[src/rtl/meas_aggregator.sv]
// Measurement frame sequencer: on each PWM trigger, runs two ADC1 conversions (pos/neg) and one ADC2 conversion,
// then publishes Vfc = Vpos - Vneg (clamped at 0) and Vout with a one-cycle valid strobe. A watchdog aborts stuck frames.
module meas_aggregator #(
  parameter logic [1:0]  CH_POS         = 2'd0,
  parameter logic [1:0]  CH_NEG         = 2'd2,
  parameter int unsigned TIMEOUT_CYCLES = 65535
) (
  input  logic        clk_i,
  input  logic        rst_ni,
  input  logic        trig_i,
  output logic        adc1_en_o,
  output logic [1:0]  adc1_ch_o,
  input  logic [15:0] adc1_data_i,
  input  logic        adc1_drdy_i,
  output logic        adc2_en_o,
  input  logic [15:0] adc2_data_i,
  input  logic        adc2_drdy_i,
  output logic [15:0] vfc_o,
  output logic [15:0] vout_o,
  output logic        valid_o,
  output logic        busy_o,
  output logic        overrun_o,
  output logic        timeout_o,
  output logic        fault_o
);

  localparam int unsigned CW = $clog2(TIMEOUT_CYCLES + 1);
  localparam logic [CW-1:0] TO_LAST = CW'(TIMEOUT_CYCLES - 1);

  typedef enum logic [2:0] {
    S_IDLE      = 3'd0,
    S_WAIT_POS  = 3'd1,
    S_ISSUE_NEG = 3'd2,
    S_WAIT_NEG  = 3'd3,
    S_PUBLISH   = 3'd4
  } state_t;

  state_t        r_state;
  state_t        w_next;
  logic [CW-1:0] r_cnt;
  logic [15:0]   r_pos;
  logic [15:0]   r_neg;
  logic [15:0]   r_vout_cap;
  logic          r_adc1_done;
  logic          r_adc2_done;
  logic          r_adc1_en;
  logic          r_adc2_en;
  logic [1:0]    r_ch;
  logic [15:0]   r_vfc;
  logic [15:0]   r_vout;
  logic          r_valid;
  logic          r_overrun;
  logic          r_timeout;
  logic          r_fault;

  logic          w_busy;
  logic          w_to_hit;
  logic          w_start;
  logic          w_issue_neg;
  logic          w_cap_pos;
  logic          w_cap_neg;
  logic          w_cap_vout;
  logic          w_publish;
  logic          w_timeout;
  logic          w_overrun;
  logic [15:0]   w_diff;

  assign w_busy   = (r_state != S_IDLE);
  assign w_to_hit = (r_cnt == TO_LAST);
  assign w_diff   = (r_pos >= r_neg) ? (r_pos - r_neg) : 16'd0;

  always_ff @(posedge clk_i or negedge rst_ni) begin
    if (!rst_ni) r_state <= S_IDLE;
    else         r_state <= w_next;
  end

  // Completion is tested before the watchdog so a frame finishing on the last allowed cycle still publishes.
  always_comb begin
    w_next      = r_state;
    w_start     = 1'b0;
    w_issue_neg = 1'b0;
    w_cap_pos   = 1'b0;
    w_cap_neg   = 1'b0;
    w_publish   = 1'b0;
    w_timeout   = 1'b0;
    w_overrun   = trig_i && w_busy;
    w_cap_vout  = adc2_drdy_i && w_busy && !r_adc2_done;
    case (r_state)
      S_IDLE: begin
        if (trig_i) begin
          w_start = 1'b1;
          w_next  = S_WAIT_POS;
        end
      end
      S_WAIT_POS: begin
        if (w_to_hit) begin
          w_timeout = 1'b1;
          w_next    = S_IDLE;
        end else if (adc1_drdy_i) begin
          w_cap_pos = 1'b1;
          w_next    = S_ISSUE_NEG;
        end
      end
      S_ISSUE_NEG: begin
        if (w_to_hit) begin
          w_timeout = 1'b1;
          w_next    = S_IDLE;
        end else begin
          w_issue_neg = 1'b1;
          w_next      = S_WAIT_NEG;
        end
      end
      S_WAIT_NEG: begin
        if (r_adc1_done && r_adc2_done) begin
          w_next = S_PUBLISH;
        end else if (w_to_hit) begin
          w_timeout = 1'b1;
          w_next    = S_IDLE;
        end else if (adc1_drdy_i && !r_adc1_done) begin
          w_cap_neg = 1'b1;
        end
      end
      S_PUBLISH: begin
        w_publish = 1'b1;
        w_next    = S_IDLE;
      end
      default: w_next = S_IDLE;
    endcase
  end

  always_ff @(posedge clk_i or negedge rst_ni) begin
    if (!rst_ni) begin
      r_cnt       <= '0;
      r_pos       <= 16'd0;
      r_neg       <= 16'd0;
      r_vout_cap  <= 16'd0;
      r_adc1_done <= 1'b0;
      r_adc2_done <= 1'b0;
      r_adc1_en   <= 1'b0;
      r_adc2_en   <= 1'b0;
      r_ch        <= CH_POS;
      r_vfc       <= 16'd0;
      r_vout      <= 16'd0;
      r_valid     <= 1'b0;
      r_overrun   <= 1'b0;
      r_timeout   <= 1'b0;
      r_fault     <= 1'b0;
    end else begin
      r_adc1_en <= w_start | w_issue_neg;
      r_adc2_en <= w_start;
      r_valid   <= w_publish;
      r_overrun <= w_overrun;
      r_timeout <= w_timeout;
      if (w_timeout) r_fault <= 1'b1;

      if (w_start) begin
        r_cnt       <= '0;
        r_ch        <= CH_POS;
        r_adc1_done <= 1'b0;
        r_adc2_done <= 1'b0;
      end else if (w_busy) begin
        r_cnt <= r_cnt + CW'(1);
      end

      if (w_cap_pos) begin
        r_pos <= adc1_data_i;
        r_ch  <= CH_NEG;
      end
      if (w_cap_neg) begin
        r_neg       <= adc1_data_i;
        r_adc1_done <= 1'b1;
      end
      if (w_cap_vout) begin
        r_vout_cap  <= adc2_data_i;
        r_adc2_done <= 1'b1;
      end
      if (w_publish) begin
        r_vfc  <= w_diff;
        r_vout <= r_vout_cap;
      end
    end
  end

  assign adc1_en_o = r_adc1_en;
  assign adc2_en_o = r_adc2_en;
  assign adc1_ch_o = r_ch;
  assign vfc_o     = r_vfc;
  assign vout_o    = r_vout;
  assign valid_o   = r_valid;
  assign busy_o    = w_busy;
  assign overrun_o = r_overrun;
  assign timeout_o = r_timeout;
  assign fault_o   = r_fault;

endmodule

[config.mk]
export PLATFORM = ihp-sg13g2
export DESIGN_NAME = meas_aggregator
export DESIGN_NICKNAME = d
export VERILOG_FILES = /design/src/rtl/meas_aggregator.sv
export SDC_FILE = /design/constraint.sdc
export NUM_CORES = 1
export LEC_CHECK = 0
export BUFFER_PORTS_ARGS = -buffer_cell sg13g2_buf_4
export CORE_MARGIN = 25
export CORE_UTILIZATION = 30
export CTS_CLUSTER_DIAMETER = 50
export DETAILED_ROUTE_END_ITERATION = 10
export PLACE_DENSITY = 0.55
export SLEW_MARGIN = 25
export SYNTH_ARGS = -nofsm -noshare
export SYNTH_HDL_FRONTEND = slang
export SYNTH_SLANG_ARGS = --single-unit
[constraint.sdc]
create_clock -name clk_i -period 4.5 [get_ports clk_i]
set_input_delay 0.675 -clock clk_i [delete_from_list [all_inputs] [get_ports clk_i]]
set_output_delay 0.675 -clock clk_i [all_outputs]
set_load 0.1 [all_outputs]
[ihp-sg13g2_excerpts/config.mk]
# Excerpt of ihp-sg13g2/config.mk
# The design's config.mk overrides what is set with ?=.
export DONT_USE_CELLS += \
sg13g2_lgcp_1 \
sg13g2_sighold \
sg13g2_slgcp_1 \
sg13g2_dfrbp_2
export IO_PLACER_V ?= Metal2
export IO_PLACER_H ?= Metal3
export MIN_ROUTING_LAYER    ?= Metal2
export MAX_ROUTING_LAYER    ?= Metal5
[ihp-sg13g2_excerpts/tech.lef]
# Excerpt of ihp-sg13g2/lef/sg13g2_tech.lef
LAYER Metal2
  TYPE ROUTING ;
  DIRECTION VERTICAL ;
  PITCH 0.48 ;
  WIDTH 0.20 ;
END Metal2
LAYER Metal3
  TYPE ROUTING ;
  DIRECTION HORIZONTAL ;
  PITCH 0.42 ;
  WIDTH 0.20 ;
END Metal3
LAYER Metal4
  TYPE ROUTING ;
  DIRECTION VERTICAL ;
  PITCH 0.48 ;
  WIDTH 0.20 ;
END Metal4
LAYER Metal5
  TYPE ROUTING ;
  DIRECTION HORIZONTAL ;
  PITCH 0.42 ;
  WIDTH 0.20 ;
END Metal5
# Excerpt of ihp-sg13g2/lef/sg13g2_stdcell.lef
SITE CoreSite
  CLASS CORE ;
  SIZE 0.48 BY 3.78 ;
END CoreSite
[ihp-sg13g2_excerpts/setRC.tcl]
# Excerpt of ihp-sg13g2/setRC.tcl
# Resistance in kohm and capacitance in pF, per um of wire. Final timing uses extracted values instead.
set_layer_rc -layer Metal2 -resistance 2.53519E-03 -capacitance 1.69121E-04
set_layer_rc -layer Metal3 -resistance 1.54329E-03 -capacitance 1.82832E-04
set_layer_rc -layer Metal4 -resistance 6.31424E-04 -capacitance 1.66454E-04
set_layer_rc -layer Metal5 -resistance 6.84051E-04 -capacitance 8.57431E-05
set_wire_rc -signal -resistance 2.07259E-03 -capacitance 1.73072E-04
set_wire_rc -clock -resistance 2.48603E-03 -capacitance 1.44812E-04
[ihp-sg13g2_excerpts/cells.lib]
/* Excerpt of the cell library that the flow read, with its values unchanged. It holds, for a
   selection of cell families, the type with the most total area after synthesis of the first run.
   It also covers part of the worst setup path after layout of the first run. Some of that path's
   arcs have their delay table, with only the index points near the path's slews and loads. Other
   cells, attributes and tables are omitted. */
/* ihp-sg13g2/lib/sg13g2_stdcell_typ_1p20V_25C.lib */
library (sg13g2_stdcell_typ_1p20V_25C) {
  delay_model : table_lookup;
  capacitive_load_unit (1,pf);
  leakage_power_unit : "1pW";
  time_unit : "1ns";
  voltage_unit : "1V";
  nom_temperature : 25;
  nom_voltage : 1.2;
  operating_conditions (sg13g2_stdcell_typ_1p20V_25C) {
    process : 1;
    temperature : 25;
    voltage : 1.2;
  }
  lu_table_template (TIMING_DELAY_7x7ds1) {
    variable_1 : input_net_transition;
    variable_2 : total_output_net_capacitance;
  }
  cell (sg13g2_buf_1) {
    area : 7.2576;
    pin (X) {
      direction : "output";
      function : "A";
      timing () {
        related_pin : "A";
        timing_sense : positive_unate;
        timing_type : combinational;
        cell_fall (TIMING_DELAY_7x7ds1) {
          index_1 ("0.0186, 0.0966");
          index_2 ("0.001, 0.0234, 0.039");
          values ( \
            "0.0526983, 0.107891, 0.142774", \
            "0.0854813, 0.142136, 0.177085" \
          );
        }
      }
    }
    pin (A) {
      direction : "input";
      capacitance : 0.00226339;
    }
  }
  cell (sg13g2_buf_4) {
    area : 14.5152;
    pin (X) {
      direction : "output";
      function : "A";
      timing () {
        related_pin : "A";
        timing_sense : positive_unate;
        timing_type : combinational;
        cell_fall (TIMING_DELAY_7x7ds1) {
          index_1 ("0.174, 0.3294, 0.6408");
          index_2 ("0.001, 0.0936, 0.156");
          values ( \
            "0.124525, 0.191821, 0.227359", \
            "0.159644, 0.231784, 0.267445", \
            "0.206049, 0.287523, 0.324136" \
          );
        }
      }
    }
    pin (A) {
      direction : "input";
      capacitance : 0.00370215;
    }
  }
  cell (sg13g2_dfrbpq_1) {
    area : 48.9888;
    cell_leakage_power : 510.516;
    pin (Q) {
      direction : "output";
      function : "IQ";
      timing () {
        related_pin : "CLK";
        timing_sense : non_unate;
        timing_type : rising_edge;
        cell_fall (TIMING_DELAY_7x7ds1) {
          index_1 ("0.0186, 0.0966");
          index_2 ("0.001, 0.0234");
          values ( \
            "0.154285, 0.209118", \
            "0.191894, 0.246853" \
          );
        }
      }
    }
    pin (CLK) {
      direction : "input";
      capacitance : 0.00276968;
    }
    pin (D) {
      direction : "input";
      capacitance : 0.00141962;
    }
    pin (RESET_B) {
      direction : "input";
      capacitance : 0.00508666;
    }
    ff (IQ,IQN) {
      clear : "RESET_B'";
      clocked_on : "CLK";
      next_state : "D";
    }
  }
  cell (sg13g2_inv_1) {
    area : 5.4432;
    pin (Y) {
      direction : "output";
      function : "!(A)";
      timing () {
        related_pin : "A";
        timing_sense : negative_unate;
        timing_type : combinational;
        cell_fall (TIMING_DELAY_7x7ds1) {
          index_1 ("0.3294, 0.6408");
          index_2 ("0.0234, 0.039");
          values ( \
            "0.20284, 0.259958", \
            "0.278092, 0.355484" \
          );
        }
      }
    }
    pin (A) {
      direction : "input";
      capacitance : 0.00286745;
    }
  }
  cell (sg13g2_mux2_1) {
    area : 18.144;
    cell_leakage_power : 246.339;
    pin (X) {
      direction : "output";
      function : "(!S*A0)+(S*A1)";
    }
    pin (A0) {
      direction : "input";
      capacitance : 0.00278055;
    }
    pin (A1) {
      direction : "input";
      capacitance : 0.00288461;
    }
    pin (S) {
      direction : "input";
      capacitance : 0.00505031;
    }
  }
  cell (sg13g2_nand2_1) {
    area : 7.2576;
    cell_leakage_power : 81.2456;
    pin (Y) {
      direction : "output";
      function : "!(A*B)";
    }
    pin (A) {
      direction : "input";
      capacitance : 0.00288593;
    }
    pin (B) {
      direction : "input";
      capacitance : 0.00297812;
    }
  }
  cell (sg13g2_nor3_1) {
    area : 9.072;
    pin (Y) {
      direction : "output";
      function : "!(A+B+C)";
      timing () {
        related_pin : "B";
        timing_sense : negative_unate;
        timing_type : combinational;
        cell_rise (TIMING_DELAY_7x7ds1) {
          index_1 ("0.0966, 0.174");
          index_2 ("0.0234, 0.039, 0.0648");
          values ( \
            "0.298894, 0.436026, 0.66196", \
            "0.325133, 0.462346, 0.688677" \
          );
        }
      }
    }
    pin (A) {
      direction : "input";
      capacitance : 0.00301098;
    }
    pin (B) {
      direction : "input";
      capacitance : 0.00302226;
    }
    pin (C) {
      direction : "input";
      capacitance : 0.00289876;
    }
  }
  cell (sg13g2_o21ai_1) {
    area : 9.072;
    cell_leakage_power : 126.64;
    pin (Y) {
      direction : "output";
      function : "!((A1+A2)*B1)";
    }
    pin (A1) {
      direction : "input";
      capacitance : 0.00337155;
    }
    pin (A2) {
      direction : "input";
      capacitance : 0.0033406;
    }
    pin (B1) {
      direction : "input";
      capacitance : 0.00320963;
    }
  }
}
Use of the excerpt's cells after synthesis of the first run:

Instances and area
* dfrbpq_1: count 108, area 5290.8 µm²
* mux2_1: count 61, area 1106.8 µm²
* o21ai_1: count 47, area 426.4 µm²
* nand2_1: count 53, area 384.7 µm²
* buf_1: count 17, area 123.4 µm²
* inv_1: count 21, area 114.3 µm²
* nor3_1: count 9, area 81.6 µm²
* buf_4: count 2, area 29.0 µm²
* types not in the excerpt (31): count 162, area 1765.3 µm²
* total: count 480, area 9322.3 µm²

Cell delays on the worst setup path of the routed design of the first run:

Extracted parasitics: loads include the wires, and delays are computed at the effective capacitance, not at the whole load.

* kind: register -> output
* launch clock arrival: 0.2924 ns

Arc by arc
* dfrbpq_1: timing arc CLK->Q, transitions rise->fall, wire delay to the input 0.0000 ns, slew at the input 0.0289 ns, load capacitance 0.0059 pF, arc delay 0.1712 ns, output arrival 0.4636 ns
* buf_1: timing arc A->X, transitions fall->fall, wire delay to the input 0.0000 ns, slew at the input 0.0276 ns, load capacitance 0.0340 pF, arc delay 0.1352 ns, output arrival 0.5988 ns
* nor3_1: timing arc B->Y, transitions fall->rise, wire delay to the input 0.0005 ns, slew at the input 0.1106 ns, load capacitance 0.0394 pF, arc delay 0.4443 ns, output arrival 1.0435 ns
* inv_1: timing arc A->Y, transitions rise->fall, wire delay to the input 0.0007 ns, slew at the input 0.5109 ns, load capacitance 0.0241 pF, arc delay 0.2498 ns, output arrival 1.2940 ns
* buf_4: timing arc A->X, transitions fall->fall, wire delay to the input 0.0001 ns, slew at the input 0.1781 ns, load capacitance 0.1038 pF, arc delay 0.1974 ns, output arrival 1.4915 ns

* data arrival time: 1.4934 ns
* data required time: 3.8250 ns
* path slack: 2.3316 ns

==> impl_metrics.ini, run 1 <==
[grt]
antenna_found_initial = 0
grt_max_degree = 17
grt_pass1_vias = 3891
overflow = 0
grt_pass1_wl_mm = 26.1
grt_util_all_layers_pct = 4.50

[outcome]
violations = max-fanout violations
outcome = finished with violations

[synth]
synthXorXnorAreaFrac_pct = 3.43
synth_ff_type = dfrbpq_1
syn_inst = 480
yosysMostFrequentCell = dfrbpq_1
synth_compound_area_share_pct = 8.25
yosysSeqAreaShare_pct = 56.8
post_synth_mux_area_share_pct = 11.9
synth_comb_area_leader = simple AND/OR/NAND/NOR gates
syn-cell-area_sq_mm = 0.00932
synth_simple_gate_area_share_pct = 15.5
synth_nets = 517
synth_top_area_share_pct = 56.8
synth_area_leaders = dfrbpq_1 (57%), mux2_1 (12%), o21ai_1 (4.6%)
yosys-top-cells-count = dfrbpq_1 (108), mux2_1 (61), nand2_1 (53)
ys_warn_count = 1
synth.distinct_cells = 39
ys_seq_elements = 108
synth.largest_area_cell = dfrbpq_1
synth.avg_cell_area_sq_um = 19.4

[floorplanning]
rows = 46
core-area_sq_mm = 0.0305
die_width_um = 226
ioPinCount = 78
die_y_um = 226
initial_core_util_pct = 30.5
n_tap_cell = 0
dieArea_sq_mm = 0.0512

[placement]
place_inst = 565
dp_hpwl_mm = 13.3
gp_congestion = 0.527
numPortBuffers = 76

[finish]
drive_gt1_share_pct = 18.1
area.growth.synth_to_final_pct = 20.0
instances_no_fill = 586
finalNetCount = 621
diodes = 0

[worst_setup_path]
r2r_cells = 10
endpoint_kind = primary output
cp_data_arrival_time_ps = 1490
crit_path_start = r_state[0]
r2r_slack_ps = 2420
path_max_fanout = 8
regToRegStartpoint = r_neg[0]
start_kind = register
cp.required_ps = 3830
critPathKind = reg -> out
rr_endpoint = vfc_o[11]

[clocking]
cts_buffers = 17
cts_htree_levels = 4
clkTransAtPathRegs_ps = 30
cts_hold_buf = 0
cts.sinks = 108
cts_tree = done
cts_resized = 0
cts_root_buffer = buf_8
clock_path_buffers = 2
clk_latency_ps = 300
cts_setup_buffers = 0

[flow_run]
drv_cap = 0

[sta]
fin_crit_sh_pct = 48.2
skew_ps = 10.3
relSlewSlack_pct = 79.6
worst_slew_pin_slew_ps = 511
final_hold_viol_count = 0
slew_violations = 0
fin_crit_ps = 2170
finalSetupViolCount = 0
rsz0062_at_grt = false
whs_ps = 284
fin_setup_tns_ps = 0
fanout_violations = 1
fmax_mhz = 461

[drt]
wl_per_cell_um = 28.8
drc = 0
vias = 3589
wirelength_mm = 16.9
viasPerCell = 6.12
first_iter_violations = 112
dr.pass1.iters = 4
drtAntennaViolNets = 0

[worst_hold_path]
hold_depth = 2
min_to = vfc_o[13]
min-delay-start = vfc_o[13]
holdCritPathClass = reg -> reg

[power]
p_per_area_mw_per_mm2 = 398
ir_drop_uv = 5790
leakagePower_nw = 1280
==> placed cells by master, fill, tap and decap left out, types with 2 or more instances in the layout <==
cell type	count
nor2b_1	14
nor2_1	18
nor3_2	2
nand3_1	19
and2_1	5
buf_1	34
a21oi_1	11
nand4_1	6
dfrbpq_1	108
inv_2	2
nand2b_1	18
nor4_1	5
nand3b_1	2
a22oi_1	2
nor3_1	9
xnor2_1	21
o21ai_1	47
buf_16	16
a21oi_2	2
or2_1	3
a221oi_1	8
mux2_1	61
buf_4	76
nand2_1	53
inv_1	25
a21o_1	6
or3_1	2
==> routing by layer <==
layer	GRT usage, %	up-vias	wire [um]
Metal3	7.31	28	7680
Metal2	11.1	1628	9110
Metal4	0	0	102
Metal1	-	1933	-
Metal5	0	-	0
==> power by group <==
group          internal [W]  switching (W)
registers           0.00183       0.000193
clock network      0.000535       0.000275
logic              0.000630       0.000981
==> cell type report <==
cell class                 count  area [sq um]
fill                        1918         19400
sequential                   108          5290
multi-input combinational    323          3640
timing repair buffer         110          1350
clock buffer                  17           749
inverter                      23           129
clock inverter                 4          21.8
tie                            1          7.26
==> flip-flops by register name (all words and copies together) (netlist names), 3 cells and up <==
register / count
vout_o: 16
r_pos: 16
r_vout_cap: 16
r_cnt: 16
r_state: 3
r_neg: 16
vfc_o: 16
==> cells by family after synthesis <==
kind of cell / Yosys count
flip-flops: 108
buffers and inverters: 48
AND/OR/NAND/NOR: 164
XOR/XNOR: 22
multiplexers: 61
AO/OA/AOI/OAI: 76
other: 1
==> worst max-delay path by stage <==
stage                            to  depth (start not counted)
after floorplan              busy_o                          3
after global placement    vfc_o[10]                         10
after global routing         busy_o                          4
after detailed placement  vfc_o[11]                         10
after CTS                    busy_o                          4
final                        busy_o                          4
==> stage by stage <==
step / util (%) / power (W) / setup slack (ps) / cell area [sq um]
after global placement: 34.1 / 0.00364 / 2460 / 10400
final: 36.6 / 0.00445 / 2330 / 11200
after detailed placement: 34.1 / 0.00367 / 2390 / 10400
after CTS: 36.6 / 0.00449 / 2300 / 11200
after floorplan: - / 0.00331 / 2790 / 9320
after global routing: 36.6 / 0.00466 / 2180 / 11200
==> worst max-delay path, cell delays in order (launching register included) <==
cell and delay (ps):
dfrbpq_1 170, buf_1 140, nor3_1 440, inv_1 250
buf_4 200
Power figures use the tool's default switching activity.
==> run 2: changes to the inputs <==
==> constraint.sdc (replaced) <==
create_clock -name clk_i -period 2.1 [get_ports clk_i]
set_input_delay 0.315 -clock clk_i [delete_from_list [all_inputs] [get_ports clk_i]]
set_output_delay 0.315 -clock clk_i [all_outputs]
set_load 0.1 [all_outputs]
==> run 2 against run 1 <==
  * The run still ends with max-fanout violations unresolved
  * Non-clock buffer count is 8 higher
  * First-iteration DRC count is 20% higher
  * Worst hold slack worse by 100 ps
  * Routed wire length is 0.27% higher
  * Worst setup slack worse by 2100 ps
  * Clock skew is 5.7 ps lower
==> impl_metrics.ini, run 2 (synthesized netlist as in run 1, its figures left out) <==
[sta]
rsz0062_at_grt = false
skew_ps = 4.62
slew_violations = 0
fin_crit_sh_pct = 89.9
fmax_mhz = 530
fin_ws_ps = 212
relSlewSlack_pct = 78.6
fin_crit_ps = 1890
fanout_violations = 1
fin_setup_tns_ps = 0
finalSetupViolCount = 0
worst_slew_pin_slew_ps = 537
final_hold_viol_count = 0

[placement]
place_inst = 573
place_ws_ps = 197
numPortBuffers = 76
dp_hpwl_mm = 13.5
gp_congestion = 0.527

[clocking]
cts_resized = 0
cts_root_buffer = buf_8
clkTransAtPathRegs_ps = 30
cts_setup_buffers = 0
cts_hold_buf = 0
clock_path_buffers = 2
clk_latency_ps = 300
cts_buffers = 17
cts_tree = done
cts.sinks = 108
cts_htree_levels = 4

[power]
switching_power_w = 0.00309
swShare_pct = 32.4
pwr-share-clk_pct = 18.1
leakagePower_nw = 1280
power_w = 0.00953
p_per_area_mw_per_mm2 = 847
p_int_w = 0.00644
seqPwrFrac_pct = 45.7
p_comb_share_pct = 36.2
ir_drop_uv = 5380

[drt]
viasPerCell = 6.07
dr.pass1.iters = 4
drtAntennaViolNets = 0
drc = 0
wirelength_mm = 16.9
first_iter_violations = 134
wl_per_cell_um = 28.5
vias = 3607

[floorplanning]
n_tap_cell = 0
die_width_um = 226
ioPinCount = 78
initial_core_util_pct = 30.5
rows = 46
die_y_um = 226
dieArea_sq_mm = 0.0512
core-area_sq_mm = 0.0305

[outcome]
violations = max-fanout violations
outcome = finished with violations

[worst_setup_path]
critPathKind = reg -> reg
cp.required_ps = 2270
cp_data_arrival_time_ps = 2060
endpoint_kind = register
path_max_fanout = 8
start_kind = register

[grt]
grt_util_all_layers_pct = 4.56
grt_pass1_wl_mm = 26.4
overflow = 0
antenna_found_initial = 0
grt_max_degree = 17
grt_pass1_vias = 3903

[finish]
area.growth.synth_to_final_pct = 20.7
register_area_sq_mm = 0.00529
diodes = 0
final_cell_mix = dfrbpq_1 (108), buf_4 (76), mux2_1 (61)
drive_gt1_share_pct = 18.9
fillCellCount = 1916
instances_no_fill = 594
multi_input_area_sq_mm = 0.00364
mostFrequentLayoutCell = dfrbpq_1
finalNetCount = 629

[worst_hold_path]
holdCritPathClass = in -> reg

[flow_run]
drv_cap = 0
run 2: power by group through the flow:
stage	sequential (W)	combinational [W]	clock, W
6_report	0.00435	0.00345	0.00173
5_1_grt	0.00444	0.00374	0.00184
4_1_cts	0.00437	0.00349	0.00176
3_5_place_dp	0.00439	0.00348	0
3_3_place_gp	0.00435	0.00345	0
2_1_floorplan	0.00516	0.00192	0
run 2: routing by layer:
metal   wire, um  track usage [%]  up-vias
Metal2      9120             11.3     1614
Metal4       183                0        0
Metal5         0                0        -
Metal1         -                -     1960
Metal3      7640             7.37       33
run 2: area by class of cell:
type                       instances  share of cell area [%]
clock buffer                      17                    6.66
clock inverter                     4                   0.193
timing repair buffer             118                    12.6
inverter                          23                    1.14
multi-input combinational        323                    32.3
sequential                       108                    47.0
tie                                1                  0.0645
run 2: worst paths after layout:
check / start / endpoint / slack, ps / cells after the start
worst max-delay path: r_neg[0] / vfc_o[8] / 210 / 10
worst min-delay path: adc1_data_i[13] / r_neg[13] / 180 / 3
worst max register to register: r_neg[0] / vfc_o[8] / 210 / 10
worst min register to register: vfc_o[2] / vfc_o[2] / 280 / 2
max in group asynchronous: rst_ni / vout_o[12] / 1240 / 4
min in group asynchronous: rst_ni / r_neg[4] / 220 / 1
run 2: critical path: stages (launching register included):
cell and delay [ps]:
dfrbpq_1 190, nor2b_2 160, a221oi_1 120, a221oi_1 280, nor3_2 110, or3_1 240
a21oi_2 130, nor4_2 80, nor3_2 130, buf_1 200, o21ai_1 110
run 2: stage by stage:
step	hold slack [ps]	utilization (%)	cell area, sq um
after floorplan	268	-	9320
after global placement	279	34.3	10500
after detailed placement	280	34.3	10500
after CTS	167	36.8	11300
after global routing	164	36.8	11300
final	179	36.8	11300
==> run 3: changes to the inputs <==
--- a/config.mk
+++ b/config.mk
@@ -5,12 +5,14 @@
 export SDC_FILE = /design/constraint.sdc
 export NUM_CORES = 1
 export LEC_CHECK = 0
+export ABC_AREA = 1
 export BUFFER_PORTS_ARGS = -buffer_cell sg13g2_buf_4
 export CORE_MARGIN = 25
-export CORE_UTILIZATION = 30
+export CORE_UTILIZATION = 57
 export CTS_CLUSTER_DIAMETER = 50
 export DETAILED_ROUTE_END_ITERATION = 10
-export PLACE_DENSITY = 0.55
+export PLACE_DENSITY = 0.89
+export REMOVE_ABC_BUFFERS = 1
 export SLEW_MARGIN = 25
 export SYNTH_ARGS = -nofsm -noshare
 export SYNTH_HDL_FRONTEND = slang
==> run 3 against run 2 <==
  * The run still ends with max-fanout violations unresolved
  * Clock power decreased by 39%
  * Core utilization rose by 32 points
  * Via count up 5.2%
  * Synthesized cell count is 11% higher
  * Critical path type unchanged
  * Largest cell class unchanged
  * Highest routed layer is now Metal5
  * Critical endpoint is now vfc_o[10]
  * Sequential power decreased by 3%
  * Global-route usage up 2.5 points
  * First-iteration DRC count is 41% higher
  * Non-clock buffer count decreased by 1
  * Sequential cell count unchanged
  * Critical path depth is 13 higher
==> impl_metrics.ini, run 3 <==
[worst_setup_path]
cp_data_arrival_time_ps = 2100
critPathKind = reg -> reg
endpoint_kind = register
path_max_fanout = 8
cp.required_ps = 2320
start_kind = register

[clocking]
clk_latency_ps = 340
cts_root_buffer = buf_4
cts_tree = done
clkTransAtPathRegs_ps = 40
cts_htree_levels = 4
cts_buffers = 17
clock_path_buffers = 2
cts.sinks = 108

[sta]
fin_ws_ps = 221
relSlewSlack_pct = 85.9
skew_ps = 4.47
worst_slew_pin_slew_ps = 354
fin_setup_tns_ps = 0
fmax_mhz = 532
final_hold_viol_count = 0
fin_crit_sh_pct = 89.5
finalSetupViolCount = 0
fin_crit_ps = 1880
slew_violations = 0
fanout_violations = 1
rsz0062_at_grt = false

[grt]
grt_pass1_vias = 3860
grt_pass1_wl_mm = 25.0
grt_max_degree = 17
overflow = 0
grt_util_all_layers_pct = 7.02
antenna_found_initial = 0

[drt]
wirelength_mm = 15.7
vias = 3795
first_iter_violations = 189
drc = 0
viasPerCell = 5.81
wl_per_cell_um = 24.1
drtAntennaViolNets = 0
dr.pass1.iters = 4

[synth]
ys_seq_elements = 108
syn-cell-area_sq_mm = 0.00912
yosysSeqAreaShare_pct = 58.0
synth_top_area_share_pct = 58.0
yosysMostFrequentCell = dfrbpq_1
syn_inst = 534
synth.avg_cell_area_sq_um = 17.1
synth_ff_type = dfrbpq_1
synth.largest_area_cell = dfrbpq_1
yosys-top-cells-count = dfrbpq_1 (108), nand2_1 (99), inv_1 (58)
synth_area_leaders = dfrbpq_1 (58%), nand2_1 (7.9%), mux2_1 (6.0%)
ys_warn_count = 1
synth.distinct_cells = 26

[outcome]
violations = max-fanout violations
outcome = finished with violations

[finish]
multi_input_area_sq_mm = 0.00331
register_area_sq_mm = 0.00529
drive_gt1_share_pct = 20.7
fillCellCount = 701
diodes = 0
final_cell_mix = dfrbpq_1 (108), nand2_1 (99), buf_4 (78)
finalNetCount = 688
mostFrequentLayoutCell = dfrbpq_1
instances_no_fill = 653
area.growth.synth_to_final_pct = 18.1

[worst_hold_path]
holdCritPathClass = in -> reg

[flow_run]
drv_cap = 0

[floorplanning]
ioPinCount = 78
dieArea_sq_mm = 0.0312
initial_core_util_pct = 58.1
n_tap_cell = 0
die_y_um = 176
rows = 33
core-area_sq_mm = 0.0157
die_width_um = 176

[placement]
gp_congestion = 0.507
numPortBuffers = 76
dp_hpwl_mm = 12.4
place_ws_ps = 123
place_inst = 629

[power]
p_per_area_mw_per_mm2 = 789
ir_drop_uv = 15600
leakagePower_nw = 387
==> run 3: per-stage QoR <==
stage	cell area (sq um)	total power [W]	hold WS (ps)	utilization [%]
final	10800	0.00850	154	68.7
after global routing	10800	0.00893	121	68.7
after CTS	10700	0.00852	136	68.5
after detailed placement	10300	0.00745	281	65.9
after global placement	10300	0.00733	279	65.9
after floorplan	8950	0.00657	268	-
==> run 3: where the power goes <==
part	total, W	switching, W	internal [W]
combinational	0.00322	0.00213	0.00109
sequential	0.00423	0.000334	0.00390
clock	0.00106	0.000474	0.000581
total	0.00850	0.00293	0.00557
==> run 3: layer usage <==
layer   wire, um  global-route usage (%)
Metal5        32                       0
Metal3      6190                    9.75
Metal2      9170                    19.4
Metal4       351                       0
==> run 3: cell type report <==
cell class | count | area share [%]
inverter | 60 | 3.13
timing repair buffer | 117 | 13.1
tie | 1 | 0.0674
sequential | 108 | 49.1
clock inverter | 4 | 0.202
clock buffer | 17 | 3.64
multi-input combinational | 346 | 30.8
==> run 3: cells by family after synthesis <==
family,count (synthesis),synth area share (%)
mux,30,5.97
other cells,1,0.0796
buf+inv,79,5.57
xor+xnor,14,2.23
flops,108,58.0
compound gates,81,8.23
simple gates,221,19.9
==> run 3: final timing paths <==
path                            startpoint              to  slack [ps]  cells after the start
hold reg to reg                  r_pos[12]       r_pos[12]         290                      2
setup reg to reg                  r_pos[0]       vfc_o[10]         220                     23
min in group asynchronous           rst_ni      r_state[0]         200                      1
hold / removal             adc2_data_i[15]  r_vout_cap[15]         150                      3
max in group asynchronous           rst_ni       vout_o[4]        1350                      3
setup / recovery                  r_pos[0]       vfc_o[10]         220                     23
==> run 3: worst max-delay path, stage by stage (launching register included) <==
cell,delay (ps)
dfrbpq_1,210
nor2_2,50
o21ai_1,150
nand2_2,80
nand2_2,40
nand2_2,50
nand2_2,40
nand2_2,60
nand2_2,50
nand2_2,60
nand2_2,40
nand3_1,130
nand2_2,70
nand2_2,50
nand2_2,40
nand2_2,60
nand2_2,50
nand2_2,60
nand2_2,50
nand3_1,90
nand2_2,80
buf_4,140
nand2_1,70
nand2_1,40
==> run 3: timing repair <==
| action | CTS | global route |
|---|---|---|
| setup buffers | 0 | 3 |
| hold buffers | 0 | 0 |
| gates resized for setup | 0 | 1 |
| setup endpoints to repair | 0 | 8 |
